### src/rtl/datapath_ctrl.sv
// datapath_ctrl: Moore sequencer for the 16-bit register-file/ALU datapath.
// Latches one instruction on start, decodes it and steps the datapath one
// state per cycle. All control outputs are registered.
// Optional: define ILLEGAL_TRAP_EN to add the sticky `illegal` flag and a done
// pulse on unsupported encodings; without it those encodings return silently.
module datapath_ctrl #(
    parameter int IW = 16,
    parameter int DW = 16
) (
    input  logic          clk,
    input  logic          rst,
    input  logic          start,
    input  logic [IW-1:0] instr,
    output logic          waiting,
    output logic          done,
    output logic [DW-1:0] datapath_in,
    output logic          wb_sel,
    output logic [2:0]    w_addr,
    output logic          w_en,
    output logic [2:0]    r_addr,
    output logic          en_A,
    output logic          en_B,
    output logic [1:0]    shift_op,
    output logic          sel_A,
    output logic          sel_B,
    output logic [1:0]    ALU_op,
    output logic          en_C,
`ifdef ILLEGAL_TRAP_EN
    output logic          illegal,
`endif
    output logic          en_status
);

    typedef enum logic [2:0] {
        StWait, StDecode, StLoadA, StLoadB, StCalc, StWrImm, StWrReg
    } state_e;

    typedef enum logic [2:0] {
        KMovImm, KMovReg, KMvn, KAdd, KCmp, KAnd, KIllegal
    } kind_e;

    // Classify from the opc/op header bits [15:11].
    function automatic kind_e classify(input logic [4:0] hdr);
        kind_e k;
        k = KIllegal;
        if (hdr == 5'b110_10) begin
            k = KMovImm;
        end else if (hdr == 5'b110_00) begin
            k = KMovReg;
        end else if (hdr[4:2] == 3'b101) begin
            case (hdr[1:0])
                2'b00:   k = KAdd;
                2'b01:   k = KCmp;
                2'b10:   k = KAnd;
                default: k = KMvn;
            endcase
        end
        return k;
    endfunction

    state_e        state_q, state_d;
    logic [IW-1:0] ir_q, ir_d;
    kind_e         kind_q, kind_d;

    logic       waiting_d, done_d, wb_sel_d, w_en_d;
    logic [2:0] w_addr_d, r_addr_d;
    logic       en_A_d, en_B_d, sel_A_d, en_C_d, en_status_d;
    logic [1:0] shift_op_d, ALU_op_d;

    assign kind_q      = classify(ir_q[15:11]);
    assign kind_d      = classify(ir_d[15:11]);
    assign datapath_in = {{(DW-8){ir_q[7]}}, ir_q[7:0]};
    assign sel_B       = 1'b0;

    // Next state and instruction register; start only matters in WAIT.
    always_comb begin
        state_d = state_q;
        ir_d    = ir_q;
        case (state_q)
            StWait: begin
                if (start) begin
                    state_d = StDecode;
                    ir_d    = instr;
                end
            end
            StDecode: begin
                case (kind_q)
                    KMovImm:             state_d = StWrImm;
                    KMovReg, KMvn:       state_d = StLoadB;
                    KAdd, KCmp, KAnd:    state_d = StLoadA;
                    default:             state_d = StWait;
                endcase
            end
            StLoadA: state_d = StLoadB;
            StLoadB: state_d = StCalc;
            StCalc:  state_d = (kind_q == KCmp) ? StWait : StWrReg;
            default: state_d = StWait;
        endcase
    end

    // Outputs for the state being entered, so they come straight from flops.
    always_comb begin
        waiting_d   = 1'b0;
        done_d      = 1'b0;
        wb_sel_d    = 1'b0;
        w_addr_d    = 3'd0;
        w_en_d      = 1'b0;
        r_addr_d    = 3'd0;
        en_A_d      = 1'b0;
        en_B_d      = 1'b0;
        shift_op_d  = 2'b00;
        sel_A_d     = 1'b0;
        ALU_op_d    = 2'b00;
        en_C_d      = 1'b0;
        en_status_d = 1'b0;
        case (state_d)
            StWait: waiting_d = 1'b1;
            StDecode: begin
`ifdef ILLEGAL_TRAP_EN
                done_d = (kind_d == KIllegal);
`endif
            end
            StLoadA: begin
                r_addr_d = ir_d[10:8];
                en_A_d   = 1'b1;
            end
            StLoadB: begin
                r_addr_d = ir_d[2:0];
                en_B_d   = 1'b1;
            end
            StCalc: begin
                shift_op_d  = ir_d[4:3];
                ALU_op_d    = (kind_d == KMovReg) ? 2'b00 : ir_d[12:11];
                sel_A_d     = (kind_d == KMovReg) || (kind_d == KMvn);
                en_C_d      = (kind_d != KCmp);
                en_status_d = (kind_d == KCmp);
                done_d      = (kind_d == KCmp);
            end
            StWrImm: begin
                wb_sel_d = 1'b1;
                w_addr_d = ir_d[10:8];
                w_en_d   = 1'b1;
                done_d   = 1'b1;
            end
            StWrReg: begin
                w_addr_d = ir_d[7:5];
                w_en_d   = 1'b1;
                done_d   = 1'b1;
            end
            default: ;
        endcase
    end

`ifdef ILLEGAL_TRAP_EN
    logic illegal_d;

    // Sticky trap: set after an illegal decode, cleared by a legal accept.
    always_comb begin
        illegal_d = illegal;
        if (state_q == StWait && start) begin
            if (kind_d != KIllegal) illegal_d = 1'b0;
        end else if (state_q == StDecode && kind_q == KIllegal) begin
            illegal_d = 1'b1;
        end
    end

    // Trap flag register.
    always_ff @(posedge clk or posedge rst) begin
        if (rst) illegal <= 1'b0;
        else     illegal <= illegal_d;
    end
`endif

    // State, instruction and registered control outputs.
    always_ff @(posedge clk or posedge rst) begin
        if (rst) begin
            state_q   <= StWait;
            ir_q      <= '0;
            waiting   <= 1'b1;
            done      <= 1'b0;
            wb_sel    <= 1'b0;
            w_addr    <= 3'd0;
            w_en      <= 1'b0;
            r_addr    <= 3'd0;
            en_A      <= 1'b0;
            en_B      <= 1'b0;
            shift_op  <= 2'b00;
            sel_A     <= 1'b0;
            ALU_op    <= 2'b00;
            en_C      <= 1'b0;
            en_status <= 1'b0;
        end else begin
            state_q   <= state_d;
            ir_q      <= ir_d;
            waiting   <= waiting_d;
            done      <= done_d;
            wb_sel    <= wb_sel_d;
            w_addr    <= w_addr_d;
            w_en      <= w_en_d;
            r_addr    <= r_addr_d;
            en_A      <= en_A_d;
            en_B      <= en_B_d;
            shift_op  <= shift_op_d;
            sel_A     <= sel_A_d;
            ALU_op    <= ALU_op_d;
            en_C      <= en_C_d;
            en_status <= en_status_d;
        end
    end

endmodule

### config.mk
export PLATFORM = asap7
export DESIGN_NAME = datapath_ctrl
export DESIGN_NICKNAME = d
export VERILOG_FILES = /design/src/rtl/datapath_ctrl.sv
export SDC_FILE = /design/constraint.sdc
export NUM_CORES = 1
export LEC_CHECK = 0
export ABC_AREA = 1
export BUFFER_PORTS_ARGS = -buffer_cell BUFx2_ASAP7_75t_R
export CAP_MARGIN = 20
export CELL_PAD_IN_SITES_DETAIL_PLACEMENT = 0
export CELL_PAD_IN_SITES_GLOBAL_PLACEMENT = 1
export CORE_MARGIN = 1
export CORE_UTILIZATION = 38
export CORNER = BC
export DETAILED_ROUTE_END_ITERATION = 7
export PLACE_DENSITY = 0.74
export SLEW_MARGIN = 20
export SYNTH_ARGS = -nofsm -noshare
export SYNTH_HDL_FRONTEND = slang
export SYNTH_SLANG_ARGS = --single-unit
export TNS_END_PERCENT = 10
### constraint.sdc
# times in ps, capacitances in fF
create_clock -name clk -period 200 [get_ports clk]
set_clock_uncertainty 5 [all_clocks]
set_input_delay 50 -clock clk [delete_from_list [all_inputs] [get_ports clk]]
set_output_delay 50 -clock clk [all_outputs]
set_load 0.5 [all_outputs]
# After elaboration in Yosys (flattened, before gate mapping)
# Index checks and enable logic that the tools add are counted.
# totals
register_bits	38
wordCells	80
out_inout_bits	36
# classes
reduce_logical	9
eq_ne	28
mux	28
# op_table
cell	n
16-bit 2-to-1 mux	2
3-bit equality test, second input constant	9
3-bit case mux with 3 select lines	3
3-bit 2-to-1 mux	8
3-bit by 2-bit equality test with 1-bit output, second input constant	7
5-bit equality test, second input constant	4
3-bit case mux with 5 select lines	1
3-bit case mux with 2 select lines	2
3-bit by 1-bit equality test with 1-bit output, second input constant	3
3-bit logical NOT	3
1-bit 2-to-1 mux	8
2-bit 2-to-1 mux	3
2-bit by 1-bit equality test with 1-bit output, second input constant	2
2-bit equality test, second input constant	2
2-bit logical NOT	2
2-bit OR reduction	2
3-bit != test, second input constant	1
3-bit OR reduction	1
1-bit case mux with 2 select lines	1
1-bit logical OR	1

# Longest topological paths before layout
# Gate-level depths: netlist of run 1.
# depth
word_depth	12
mapped_depth	9
depth_no_buf	9

# Worst setup path after synthesis of run 1
# OpenSTA, ideal clock, no wires.
# synth_timing
path_kind	register to register
startpoint	register state_q[2]
endpoint	register en_C
setup_ps	14.6
stages_incl_launch_ff	9
arrival_ps	187.9
required_time_ps	180.4
period_less_slack_ps	207.5
n_path_buf	2
path_slack_ps	-7.5
path_cell_list	DFFASRHQNx1 NAND2x2 NOR2x2 BUFx12f BUFx12f OAI21x1 NOR2x2 NAND3x2 AND2x4
# synth_between
elab_chain_len	9
word_cells_on_any_way	21
classes_between	eq/ne: 11; mux: 8; reduce/logical: 2
# synth_rtl
element	line_no	text
start: declaration	61	state_e state_q, state_d;
start signal: assignment	177	state_q <= StWait;
start signal: assignment	193	state_q <= state_d;
3-bit logical NOT	79	case (state_q)
16-bit 2-to-1 mux	79	
2-bit equality test, or another cell as far along	51	case (hdr[1:0])
3-bit case mux with 3 select lines	51	
3-bit 2-to-1 mux	50	end else if (hdr[4:2] == 3'b101) begin
3-bit 2-to-1 mux	48	end else if (hdr == 5'b110_00) begin
3-bit 2-to-1 mux	46	if (hdr == 5'b110_10) begin
3-bit != test	135	en_C_d = (kind_d != KCmp);
1-bit 2-to-1 mux (*)	116	case (state_d)
named net en_C_d	67	logic en_A_d, en_B_d, sel_A_d, en_C_d, en_status_d;
end signal: assignment	206	en_C <= en_C_d;
end: declaration	27	output logic en_C,
# The timed path passes the listed nets; every way through them passes the cells marked *.

# Final worst setup path of run 1
# layout_timing
startpoint	register state_q[2]
endpoint	register r_addr[2]
# layout_between
elab_chain_len	4
word_cells_on_any_way	11
classes_between	eq/ne: 6; mux: 4; reduce/logical: 1
# layout_rtl
element	line_no	text
3-bit equality test, or another cell as far along	79	
3-bit case mux with 5 select lines (*)	79	
named net state_d[2]	61	
3-bit by 2-bit equality test with 1-bit output	116	
3-bit case mux with 2 select lines (*)	116	
named net r_addr_d[2]	66	logic [2:0] w_addr_d, r_addr_d;
end signal: assignment	200	r_addr <= r_addr_d;
end: declaration	20	output logic [2:0] r_addr,
# Marks and branches as above.

==> out/qor.yml, run 1 <==
power:
  vdd_ir_drop_max_v: 0.00768
  power.density_cell_area_nw_per_um2: 39600
  power.leakage_uw: 0.0172
  totalPowerFinal_uw: 1490
setup_path:
  crit_path_max_incr_delay_ps: 53
  worst_setup_path_end_kind: "register"
  worst_setup_path_start_kind: "register"
  timing.critical_path.max_delay_family: "simple AND/OR/NAND/NOR gates"
  critPathBufInv: 1
  worstSetupPathType: "register to register"
  worstPathArrival_ps: 210
  critical_path.max_fanout: 4
  critical_path.reg2reg.startpoint: "state_q[2]"
  rrSetupSlack_ps: 11
  worstPathCellList: "BUFx3, NAND2x1, NOR2x1, NAND3x1, NAND3x1, NOR2x1, NAND2x2, OAI21x1"
  cpMaxStageDelayCell: "DFFASRHQNx1_ASAP7_75t_R"
  worst_r2r_path_depth: 8
  timing.rr.end: "r_addr[2]"
  worst_ep_required_time_ps: 221
global_routing:
  via_count_of_the_first_global_routing_pass: 1789
  grt-ovfl-total: 0
  grt_max_degree: 39
  grt_use_total: 0.0562
  grt_pass1_wl_um: 810
clock_tree:
  clock_tree.buffer_depth: 2
  h-tree-depth: 2
  cts-buffers-inserted: 5
  clk_pin_slew_worst_paths_ps: 26
  tritoncts_clock_tree: "built"
  postCtsHoldBufs: 0
  clk_latency_ps: 39
  numClockSinks: 38
  ctsRootBufferMaster: "BUFx2_ASAP7_75t_R"
sta:
  post_layout_min_period_ps: 189
  fin_worst_hold_slack_ps: 16.6
  tightest_slew_ps: 55.1
  final-max-slew-violation-count: 0
  clock.fmax_mhz: 5280
  relSlewSlack: 0.828
  period_utilization_post_route: 0.947
  final-setup-viol-count: 0
  finalHoldViolations: 0
  unrepaired_setup_endpoints_after_global_routing: "false"
job:
  timing.max_cap.violations: 0
die:
  num_io_pins: 55
  fp.dieW_um: 10.8
  die_height_um: 10.8
  placement_rows: 32
  die_area_um2: 116
  initial_core_util: 0.388
  core_area_um2: 75.6
route:
  avgViaCountPerCell: 4.94
  detail_route.wl_per_cell_um: 1.31
  antenna_left: 0
  total_length_of_routed_m3_wires_um: 229
  route.top_layer_used: "M5"
  vias: 1837
  drt_pass_1_iters: 3
  routed-wl-m4_um: 57
  post-route-drc-count: 0
  routedLengthm2_um: 183
  drtIter0Drc: 42
  wl_um: 489
logic_synthesis:
  synth_cell_type_count: 24
  synth_seq_area_share: 0.491
  post_synth.cell_area_avg_um2: 0.139
  synthCells: 211
  mappedNetlistArea_um2: 29.4
  yosysWarningCount: 1
  ys_ff_latch: 38
placement:
  placement.io_buffers: 53
  dpl.hpwl_um: 397
  place_area_um2: 36.5
  dp.cells: 362
  finalWeightedCongestion: 0.521
min_path:
  timing.hold.worst_endpoint: "ir_q[3]"
  min_path_type: "input port to register"
  hp-start: "instr[3]"
  hold_depth: 2
finish:
  share_of_layout_cells_above_drive_strength_1: 0.341
  seq_area_um2: 14.4
  layout.cell_area.non_filler_um2: 37.5
  fillCellCount: 426
  utilization: 0.497
  multi_input_area_um2: 10.6
  final-instance-count-excl-fill: 372
  layout-area-overhead-vs-synth_pct: 27.9
  final_net_count: 326
  insertedDiodeCount: 0
run_status:
  run_status: "finished clean"
-- metrics by stage --
stage	setup slack, ps	TNS [ps]
6_report	10.7	0
5_1_grt	3.65	0
4_1_cts	5.29	0
3_5_place_dp	2.13	0
3_3_place_gp	3.61	0
2_1_floorplan	-1.80	-1.80
-- cells by family (layout without fill, tap and decap cells) --
group / count (synthesis) / count (layout) / share of synthesized area
buffers and inverters: 74 / 134 / 0.147
and+or+nand+nor: 64 / 64 / 0.238
DFF: 38 / 38 / 0.491
AOI/OAI and AO/OA: 33 / 33 / 0.121
other: 2 / 39 / 0.00298
-- cell usage in the layout (no fill, tap or decap), types with 4 or more instances in the layout --
cell type	count
AND2x2_ASAP7_75t_R	8
AO21x1_ASAP7_75t_R	10
AOI21x1_ASAP7_75t_R	4
BUFx2_ASAP7_75t_R	58
BUFx3_ASAP7_75t_R	18
DFFASRHQNx1_ASAP7_75t_R	38
INVx1_ASAP7_75t_R	49
INVx2_ASAP7_75t_R	4
NAND2x1_ASAP7_75t_R	12
NAND3x1_ASAP7_75t_R	8
NOR2x1_ASAP7_75t_R	20
NOR2x2_ASAP7_75t_R	4
OAI21x1_ASAP7_75t_R	16
TIEHIx1_ASAP7_75t_R	38
-- area by class of cell --
cell class,count,area share
well taps,64,0.0497
flip-flops and latches,38,0.384
repair buffers,73,0.153
clock buffers,7,0.0221
inverters,53,0.0633
tie cells,39,0.0454
multi-input cells,97,0.281
clock inverters,1,0.00194
-- worst max-delay path by stage --
stage          startpoint   endpoint  slack [ps]  cells after the start
6_report       state_q[2]  r_addr[2]          11                      8
5_1_grt        state_q[2]  r_addr[2]           4                      8
4_1_cts          ir_q[14]  r_addr[2]           5                      8
3_5_place_dp        start       en_C           2                      9
3_3_place_gp        start       en_C           4                      9
2_1_floorplan  state_q[2]       en_C          -2                      8
-- metal layers --
layer | GRT usage | up-vias
M1 | - | 760
M2 | 0.119 | 966
M3 | 0.108 | 87
M4 | 0.0292 | 24
M5 | 0.0207 | 0
M6 | 0 | 0
M7 | 0 | -
-- worst register-to-register path, delay by kind of cell, from the launching register on --
kind,cells,stage delay [ps]
and+or+nand+nor,6,87
AOI/OAI and AO/OA,1,11
DFF,1,53
buffers and inverters,1,21
-- repair_timing --
item,in CTS,in global routing
setup endpoints to repair,0,3
gates resized for setup,0,0
setup buffers,0,2
-- report_power, final --
| group | total (µW) | switching, µW | leakage [µW] | internal (µW) |
|---|---|---|---|---|
| registers | 455 | 65.4 | 0.00412 | 389 |
| logic | 832 | 471 | 0.0124 | 360 |
| clock network | 201 | 96.6 | 0.000723 | 104 |
| total | 1490 | 633 | 0.0172 | 854 |
-- flip-flops by register name (all words and copies together), names as in the netlist --
signal / flops
w_en: 1
waiting: 1
ir_q: 16
done: 1
en_A: 1
en_C: 1
shift_op: 2
wb_sel: 1
ALU_op: 2
en_B: 1
sel_A: 1
state_q: 3
en_status: 1
w_addr: 3
r_addr: 3
-- synthesized netlist by cell type, drive strengths merged --
cell type | n | area share
AND2 | 9 | 0.029
AOI21 | 4 | 0.016
AND3 | 1 | 0.0030
BUF | 21 | 0.066
OR3 | 1 | 0.0030
AO32 | 3 | 0.012
TIEHI | 1 | 0.0015
DFFASRHQN | 38 | 0.49
NAND3 | 9 | 0.054
AO21 | 10 | 0.030
TIELO | 1 | 0.0015
OR2 | 3 | 0.0089
INV | 53 | 0.081
NAND2 | 15 | 0.051
NOR2 | 24 | 0.079
OAI21 | 16 | 0.064
NOR3 | 2 | 0.011
No activity file was read; power rests on OpenSTA's default activity.
==> run 2, diff against run 1 <==
- CORE_UTILIZATION: 38 -> 40
- CTS_BUF_LIST: unset -> BUFx2_ASAP7_75t_R BUFx4_ASAP7_75t_R BUFx8_ASAP7_75t_R
- PLACE_DENSITY: 0.74 -> 0.77
- clock period: 200 -> 160 ps (I/O delays scaled with it)
==> run 2 against run 1 <==
Against the previous run:
- sequential power grew 26%
- highest routed layer unchanged
- total power rose by 32%
- global-route usage is 0.22 points higher
- clock power fell by 7%
- register-to-register slack worse by 39 ps
- the run now ends with negative setup slack unresolved
==> out/qor.yml, run 2 (synthesis gave the netlist of run 1 again) <==
placement:
  dp.cells: 374  # +3.3%
  place_area_um2: 37.9  # +4.0%
  finalWeightedCongestion: 0.522  # +0.21%
  dpl.hpwl_um: 414  # +4.4%
  placement.io_buffers: 53  # unchanged
finish:
  final-instance-count-excl-fill: 387  # +4.0%
  layout.cell_area.non_filler_um2: 39.3  # +4.7%
  largest_register_ffs: 16  # unchanged
  most_common_library_cell_in_the_layout_ignoring_fill_and_taps: "BUFx2_ASAP7_75t_R"
  insertedDiodeCount: 0  # unchanged
  layout.cells.most_common_list: "BUFx2_ASAP7_75t_R, INVx1_ASAP7_75t_R, DFFASRHQNx1_ASAP7_75t_R, TIEHIx1_ASAP7_75t_R, BUFx3_ASAP7_75t_R"
  final_net_count: 343  # +5.2%
  largest_register: "ir_q"
  layout-area-overhead-vs-synth_pct: 33.9
  share_of_layout_cells_above_drive_strength_1: 0.403  # +0.0622
route:
  vias: 1917  # +4.4%
  post-route-drc-count: 0  # unchanged
  drtIter0Drc: 35  # -17%
  detail_route.wl_per_cell_um: 1.30  # -1.3%
  antenna_left: 0  # unchanged
  drt_pass_1_iters: 4  # +1
  wl_um: 502  # +2.7%
  avgViaCountPerCell: 4.95  # +0.31%
setup_path:
  worstPathCellList: "NAND2x2, NOR2x2, INVx1, NAND2x1, OAI21x1, NOR2x2, NAND3x2, BUFx3, NOR2x2"
  critical_path.max_fanout: 5  # +1
  timing.critical_path.max_delay_family: "simple AND/OR/NAND/NOR gates"
  worst_ep_required_time_ps: 182  # -39 ps
  cpMaxStageDelayCell: "DFFASRHQNx1_ASAP7_75t_R"
  critPathBufInv: 2  # +1
  worst_r2r_path_depth: 9  # +1
  worst_setup_path_end_kind: "register"
  crit_path_max_incr_delay_ps: 53  # about the same
  worst_setup_path_start_kind: "register"
  cpMostUsedCell: "NOR2x2_ASAP7_75t_R"
  worstSetupPathType: "register to register"
  cp_num_cells: 9  # +1
  worstPathArrival_ps: 210  # about the same
power:
  p_sw_uw: 837  # +32%
  vdd_ir_drop_max_v: 0.00884  # +15%
  p_clk_frac: 0.095  # -0.040
  power_frac_seq: 0.293  # -0.013
  power.leakage_uw: 0.0191  # +11%
  portion_of_total_power_attributed_to_combinational_logic: 0.613  # +0.054
  totalPowerFinal_uw: 1960  # +32%
  p_int_uw: 1120  # +32%
  power.density_cell_area_nw_per_um2: 49900  # +26%
  sw_frac_of_total: 0.427  # +0.000795
sta:
  worst_setup_slack_final_ps: -28.0  # -38.7 ps
  tightest_slew_ps: 51.3  # -3.79 ps
  unrepaired_setup_endpoints_after_global_routing: "true"
  relSlewSlack: 0.840  # +0.0118
  clock.fmax_mhz: 5320  # +0.69%
  final-max-slew-violation-count: 0  # unchanged
  final-setup-viol-count: 39  # +39
  fin_setup_tns_ps: -583  # -583 ps
  period_utilization_post_route: 1.18  # +0.229
  post_layout_min_period_ps: 188  # -1.29 ps
  fin_worst_hold_slack_ps: 4.60  # -12.0 ps
  finalHoldViolations: 0  # unchanged
global_routing:
  via_count_of_the_first_global_routing_pass: 1891  # +5.7%
  grt-ovfl-total: 0  # unchanged
  grt_use_m4: 0.0252  # -0.00404
  grt_max_degree: 34  # -13%
  groute.layer.m2.usage: 0.115  # -0.00416
  grt_use_total: 0.0584  # +0.00223
  grt_pass1_wl_um: 827  # +2.1%
  grt_most_used_layer: "M3"
  grt_util_m3: 0.120  # +0.0121
clock_tree:
  clock_tree.buffer_depth: 2  # unchanged
  clk_latency_ps: 40  # about the same
  numClockSinks: 38  # unchanged
  cts-buffers-inserted: 5  # unchanged
  h-tree-depth: 2  # unchanged
  ctsRootBufferMaster: "BUFx2_ASAP7_75t_R"
  tritoncts_clock_tree: "built"
  clk_pin_slew_worst_paths_ps: 30  # +3 ps
die:
  num_io_pins: 55  # unchanged
  die_area_um2: 112  # -4.1%
  die_height_um: 10.6  # -2.1%
  placement_rows: 31  # -3.1%
  initial_core_util: 0.411  # +0.0227
  core_area_um2: 71.4  # -5.5%
  fp.dieW_um: 10.6  # -2.1%
min_path:
  hold_depth: 3  # +1
  min_path_type: "input port to register"
run_status:
  violations: "negative setup slack"
  run_status: "finished with violations"
job:
  timing.max_cap.violations: 0  # unchanged
run 2: power by group through the flow:
stage               clock, µW  combinational, µW  sequential, µW
global route              200               1260             582
global placement            0               1150             582
detailed placement          0               1160             584
finish                    186               1200             574
CTS                       191               1200             575
floorplan                   0                816             595
run 2: stage by stage:
step	setup WS, ps	utilization
after floorplan	-41.8	-
after global placement	-26.5	0.531
after detailed placement	-25.9	0.531
after CTS	-29.5	0.548
after global routing	-36.7	0.550
final	-28.0	0.550
run 2: final cells by class:
cell class                      instances  area [µm²]
Clock inverter                          3       0.248
Tie cell                               39        1.71
Clock buffer                            5       0.365
Fill cell                             459        32.1
Tap cell                               62        1.81
Sequential cell                        38        14.4
Timing Repair Buffer                   90        7.55
Multi-Input combinational cell         97        10.8
Inverter                               53        2.45
run 2: per-layer routing:
layer,part of all wire,wire (µm)
M7,0,0
M6,0,0
M5,0.052,26
M4,0.086,43
M3,0.50,253
M2,0.36,179
run 2: path summary, 6_finish.rpt:
kind / from / endpoint / slack, ps
worst max-delay path: state_q[0] / en_status / -28
worst min-delay path: instr[9] / ir_q[9] / 5
worst max register to register: state_q[0] / en_status / -28
worst min register to register: ir_q[8] / ir_q[8] / 42
max in group asynchronous: rst / ir_q[11] / 89
min in group asynchronous: rst / shift_op[1] / 10
run 2: timing repair:
item                                   4_1_cts  5_1_grt
cloned                                       0        0
setup endpoints to repair                   42       48
pin swaps                                    8        2
endpoints found under the hold margin        4        0
hold buffers                                 1        0
setup buffers                                3        1
resized for setup                           10        5
run 2: tightest hold or removal path: stages:
cell and delay, ps:
BUFx2_ASAP7_75t_R 10, INVx1_ASAP7_75t_R 6, OAI21x1_ASAP7_75t_R 9
